## config.mk

```make
export PLATFORM = ihp-sg13g2
export DESIGN_NAME = traffic_light_ctrl
export DESIGN_NICKNAME = d
export VERILOG_FILES = /design/src/rtl/traffic_light_ctrl.sv
export SDC_FILE = /design/constraint.sdc
export NUM_CORES = 1
export LEC_CHECK = 0
export ABC_AREA = 1
export BUFFER_PORTS_ARGS = -buffer_cell sg13g2_buf_4
export CAP_MARGIN = 10
export CORE_AREA = 24 24 87 90
export DETAILED_ROUTE_END_ITERATION = 10
export DIE_AREA = 0 0 111 114
export PLACE_DENSITY_LB_ADDON = 0.1
export SETUP_SLACK_MARGIN = 0.2
export SLEW_MARGIN = 20
export SYNTH_ARGS = -nofsm -noshare
export SYNTH_HDL_FRONTEND = slang
export SYNTH_SLANG_ARGS = --single-unit
```

## constraint.sdc

```tcl
create_clock -name clk -period 0.95 [get_ports clk]
set_input_delay 0.0475 -clock clk [delete_from_list [all_inputs] [get_ports clk]]
set_output_delay 0.0475 -clock clk [all_outputs]
set_load 0.02 [all_outputs]
```

## src/rtl/traffic_light_ctrl.sv

```systemverilog
// Two-road traffic light sequencer driven by a 1-second tick stream.
// Counts ticks per phase and supports a flashing-yellow maintenance mode.
module traffic_light_ctrl #(
  parameter int T_GREEN  = 5,
  parameter int T_YELLOW = 2,
  parameter int T_ALLRED = 1,
  parameter int CNT_W    = 8
) (
  input  logic             clk,
  input  logic             rst_n,
  input  logic             tick,
  input  logic             enable,
  output logic [2:0]       ns_light,
  output logic [2:0]       ew_light,
  output logic [CNT_W-1:0] sec_left,
  output logic [2:0]       phase
);

  typedef enum logic [2:0] {
    AR_A  = 3'd0,
    NS_G  = 3'd1,
    NS_Y  = 3'd2,
    AR_B  = 3'd3,
    EW_G  = 3'd4,
    EW_Y  = 3'd5,
    FLASH = 3'd6
  } state_t;

  localparam logic [CNT_W-1:0] L_GREEN  = CNT_W'(T_GREEN - 1);
  localparam logic [CNT_W-1:0] L_YELLOW = CNT_W'(T_YELLOW - 1);
  localparam logic [CNT_W-1:0] L_ALLRED = CNT_W'(T_ALLRED - 1);

  localparam logic [2:0] RED = 3'b100;
  localparam logic [2:0] YEL = 3'b010;
  localparam logic [2:0] GRN = 3'b001;
  localparam logic [2:0] OFF = 3'b000;

  state_t           state, state_n;
  logic [CNT_W-1:0] cnt, cnt_n;
  logic             flash_on, flash_n;
  logic [2:0]       ns_n, ew_n;

  always_ff @(posedge clk) begin
    if (!rst_n) begin
      state    <= AR_A;
      cnt      <= L_ALLRED;
      flash_on <= 1'b0;
      ns_light <= RED;
      ew_light <= RED;
    end else begin
      state    <= state_n;
      cnt      <= cnt_n;
      flash_on <= flash_n;
      ns_light <= ns_n;
      ew_light <= ew_n;
    end
  end

  always_comb begin
    state_n = state;
    cnt_n   = cnt;
    flash_n = flash_on;
    case (state)
      FLASH: begin
        cnt_n = '0;
        if (enable) begin
          state_n = AR_A;
          cnt_n   = L_ALLRED;
          flash_n = 1'b0;
        end else if (tick) begin
          flash_n = ~flash_on;
        end
      end
      AR_A, NS_G, NS_Y, AR_B, EW_G, EW_Y: begin
        if (!enable) begin
          // Maintenance request wins over a tick arriving in the same cycle.
          state_n = FLASH;
          cnt_n   = '0;
          flash_n = 1'b1;
        end else if (tick) begin
          if (cnt != '0) begin
            cnt_n = cnt - 1'b1;
          end else begin
            case (state)
              AR_A:    begin state_n = NS_G; cnt_n = L_GREEN;  end
              NS_G:    begin state_n = NS_Y; cnt_n = L_YELLOW; end
              NS_Y:    begin state_n = AR_B; cnt_n = L_ALLRED; end
              AR_B:    begin state_n = EW_G; cnt_n = L_GREEN;  end
              EW_G:    begin state_n = EW_Y; cnt_n = L_YELLOW; end
              default: begin state_n = AR_A; cnt_n = L_ALLRED; end
            endcase
          end
        end
      end
      default: begin
        state_n = AR_A;
        cnt_n   = L_ALLRED;
        flash_n = 1'b0;
      end
    endcase
  end

  // Lamps are decoded from the next state so they register alongside it.
  always_comb begin
    ns_n = RED;
    ew_n = RED;
    case (state_n)
      NS_G:    ns_n = GRN;
      NS_Y:    ns_n = YEL;
      EW_G:    ew_n = GRN;
      EW_Y:    ew_n = YEL;
      FLASH: begin
        ns_n = flash_n ? YEL : OFF;
        ew_n = flash_n ? YEL : OFF;
      end
      default: begin
        ns_n = RED;
        ew_n = RED;
      end
    endcase
  end

  assign sec_left = cnt;
  assign phase    = state;

endmodule

```

==> reports/metrics.csv <==
metric,value,unit
die area,12700,um^2
via count,998,
WL/cell,18.5,um
root buf cell,buf_2,
"Seq/Total Area, Yosys",51.9,%
Pleak,85.6,nW
CP max FO,4,
first-pass GRT wire length,6.00,mm
Clock transition at path regs,60,ps
starting density of the core,44.7,%
Die W,111,um
"CP delay by family, top",simple AND/OR/NAND/NOR gates,
post-detail-place hpwl,2.96,mm
DR WL Metal4,142,um
1st-iter DRT viols,96,
slowest cell on the critical path,dfrbpq_2,
dpl cells,181,
port bufs,20,
status,"complete, but fails checks",
CTS tree,done,
Worst Hold Slack,34.2,ps
routed vias/inst,4.78,
crit-path max cell delay,200,ps
number of routed nets with antenna violations,0,
Layout Cells excl Fill,209,
Setup WS post-layout,-238,ps
final hold vios,0,
die height,114,um
Worst Tran Pin Value,180,ps
final instance area,2700,um^2
nets,212,
Max-cap violations,0,
grt Metal4 use,0,%
PwrDens,715,nW/um^2
Worst Path Buf+Inv,0,
worst vdd ir,7.96,mV
Fillers,192,
PnR Total Power,1.93,mW
share of cells above drive strength 1,38.3,%
# clock sinks,18,
# setup viols final,14,
Ant. Diodes,0,
flop-to-flop setup slack,-240,ps
Synth Register Bits,18,
global-route usage over all layers,4.53,%
Crit path required time,1020,ps
initial antenna violation count,0,
Fin Clk Skew,6.65,ps
GPL Wtd Cong,0.484,
Hold Crit Class,in -> reg,
failing checks,setup timing,
Metal3 Resource Use GR,5.37,%
residual DRC count,0,
final WL,3.86,mm
CORE AREA,3800,um^2
Layout Utilization,70.9,%
H-tree level count,2,
CP Depth,8,
Post-DP Area,2390,um^2
"Arr. time, crit path",1260,ps
CP Class,reg -> reg,
largest net degree at the start of global routing,7,
Clock Latency Late Sink,190,ps
area occupied by registers,902,um^2
time the worst path needs with I/O delays and setup,1190,ps
Overflow after GRT,0,
first-pass iteration count of the detailed router,4,
Slew Limit Fails,0,
Startpoint Class,register,
Metal2 wire length,2.44,mm
synth warn,1,
clock tree buffer depth,2,
n_taps,0,
Max-slew headroom,92.8,%
GR Util Metal2,14.0,%
Avg Inst Size Synth,15.2,um^2
vias in the first global route,946,
CP Capture Point,ew_light[1]$_SDFF_PN0_,
Site Rows,16,
CTS Buf Count,5,
Syn-to-layout area delta,58.6,%
max-fanout violation count,0,
busiest grt layer,Metal2,
Metal3 routed WL,1.28,mm
endpoint type of the worst setup path,register,
FF-to-FF End,ew_light[1]$_SDFF_PN0_,
footprint of the multi-input gates,791,um^2
crit-path cells,nor2_2 > nand2_2 > nor2_2 > nand2_2 > xnor2_1 > nor3_2 > nand3_1 > a21oi_2,
# IOs,21,
Mapped Cells,112,
period utilisation layout,125,%
Netlist cell types,23,
RSZ-0062 raised after global routing,yes,
top_reg_cell synth,dfrbpq_1,
RR Startpoint,sec_left[0]$_SDFFE_PN0P_,
CP startpoint,sec_left[0]$_SDFFE_PN0P_,
R2R depth,8,
fmax,0.842,GHz
synthesized cell area,1700,um^2
## state kept, by name, indices dropped and copies added (netlist names)
register	cells
ew_light	3
phase	3
sec_left	8
flash_on	1
ns_light	3
## area by class of cell
class | instances | area share, %
inverter | 17 | 3.77
sequential | 18 | 33.4
multi-input combinational | 76 | 29.3
timing repair buffer | 72 | 26.2
clock buffer | 6 | 1.95
tie | 18 | 4.85
clock inverter | 2 | 0.404
## worst reg2reg max path, stage by stage, from the launching register on
cell and delay, ps:
dfrbpq_2 200, nor2_2 80, nand2_2 60, nor2_2 90, nand2_2 80, xnor2_1 130
nor3_2 170, nand3_1 170, a21oi_2 90
## cells by family (layout without fill, tap and decap cells)
kind of cell	count (synthesis)	in the layout	synth area share, %
flops	18	18	51.9
buf+inv	17	97	5.76
other cells	1	18	0.427
compound gates	15	15	8.64
simple gates	58	58	30.7
xor+xnor	3	3	2.56
## metrics by stage
stage,TNS (ps),worst slack [ps]
detailed placement,-2020,-230
global placement,-1340,-173
floorplan,-729,-114
global route,-4210,-343
CTS,-2200,-193
finish,-2660,-238
## what timing repair did
| action | CTS | global route |
|---|---|---|
| setup endpoints to repair | 18 | 19 |
| resized for setup | 8 | 14 |
| setup buffers | 14 | 6 |
| hold buffers | 0 | 0 |
| hold endpoints to repair | 0 | 0 |
| pin swaps | 9 | 4 |
## cell usage after synthesis, types with 2 or more instances
cell | instances | area [um^2]
a21oi_1 | 8 | 72.6
nor3_2 | 2 | 32.7
nand3_1 | 8 | 72.6
nand2_1 | 19 | 138
nor2_1 | 10 | 72.6
xnor2_1 | 2 | 29.0
nand2_2 | 5 | 54.4
inv_1 | 14 | 76.2
nor2_2 | 6 | 65.3
nor3_1 | 2 | 18.1
o21ai_1 | 5 | 45.4
dfrbpq_1 | 18 | 882
inv_2 | 3 | 21.8
## power breakdown
part           total [mW]  internal [mW]  switching (mW)
Combinational       0.513          0.246           0.267
Sequential           1.12           1.10          0.0225
Clock               0.297          0.123           0.174
## placed cells by master, fill, tap and decap left out
master,n
o21ai_1,5
nor2_2,8
nand3b_1,1
nand2_2,10
xor2_1,1
a21oi_2,6
nor4_2,1
a221oi_1,1
inv_2,5
and2_1,1
nand3_1,8
inv_1,14
buf_8,2
nand2b_1,1
buf_2,13
nand2b_2,1
nor3_2,4
dfrbpq_2,11
nand2_1,14
a21oi_1,3
xnor2_1,2
buf_4,19
and3_1,1
nor2_1,8
dfrbpq_1,7
buf_1,44
tiehi,18
## how the worst min path moves through the flow
stage                      from                endpoint  slack, ps  cells past startpoint
final                     rst_n  ew_light[0]$_SDFF_PN0_         30                      3
after global routing      rst_n  ew_light[0]$_SDFF_PN0_         20                      3
after CTS                 rst_n  ew_light[0]$_SDFF_PN0_         30                      3
after detailed placement  rst_n  ew_light[0]$_SDFF_PN0_        250                      3
after global placement    rst_n  ew_light[0]$_SDFF_PN0_        220                      3
after floorplan           rst_n  ew_light[2]$_SDFF_PN1_        140                      1
## metal layers
metal	vias up	part of all wire, %
Metal3	35	33
Metal5	-	0
Metal4	0	3.7
Metal1	552	-
Metal2	411	63
(Power assumes the default switching activity.)
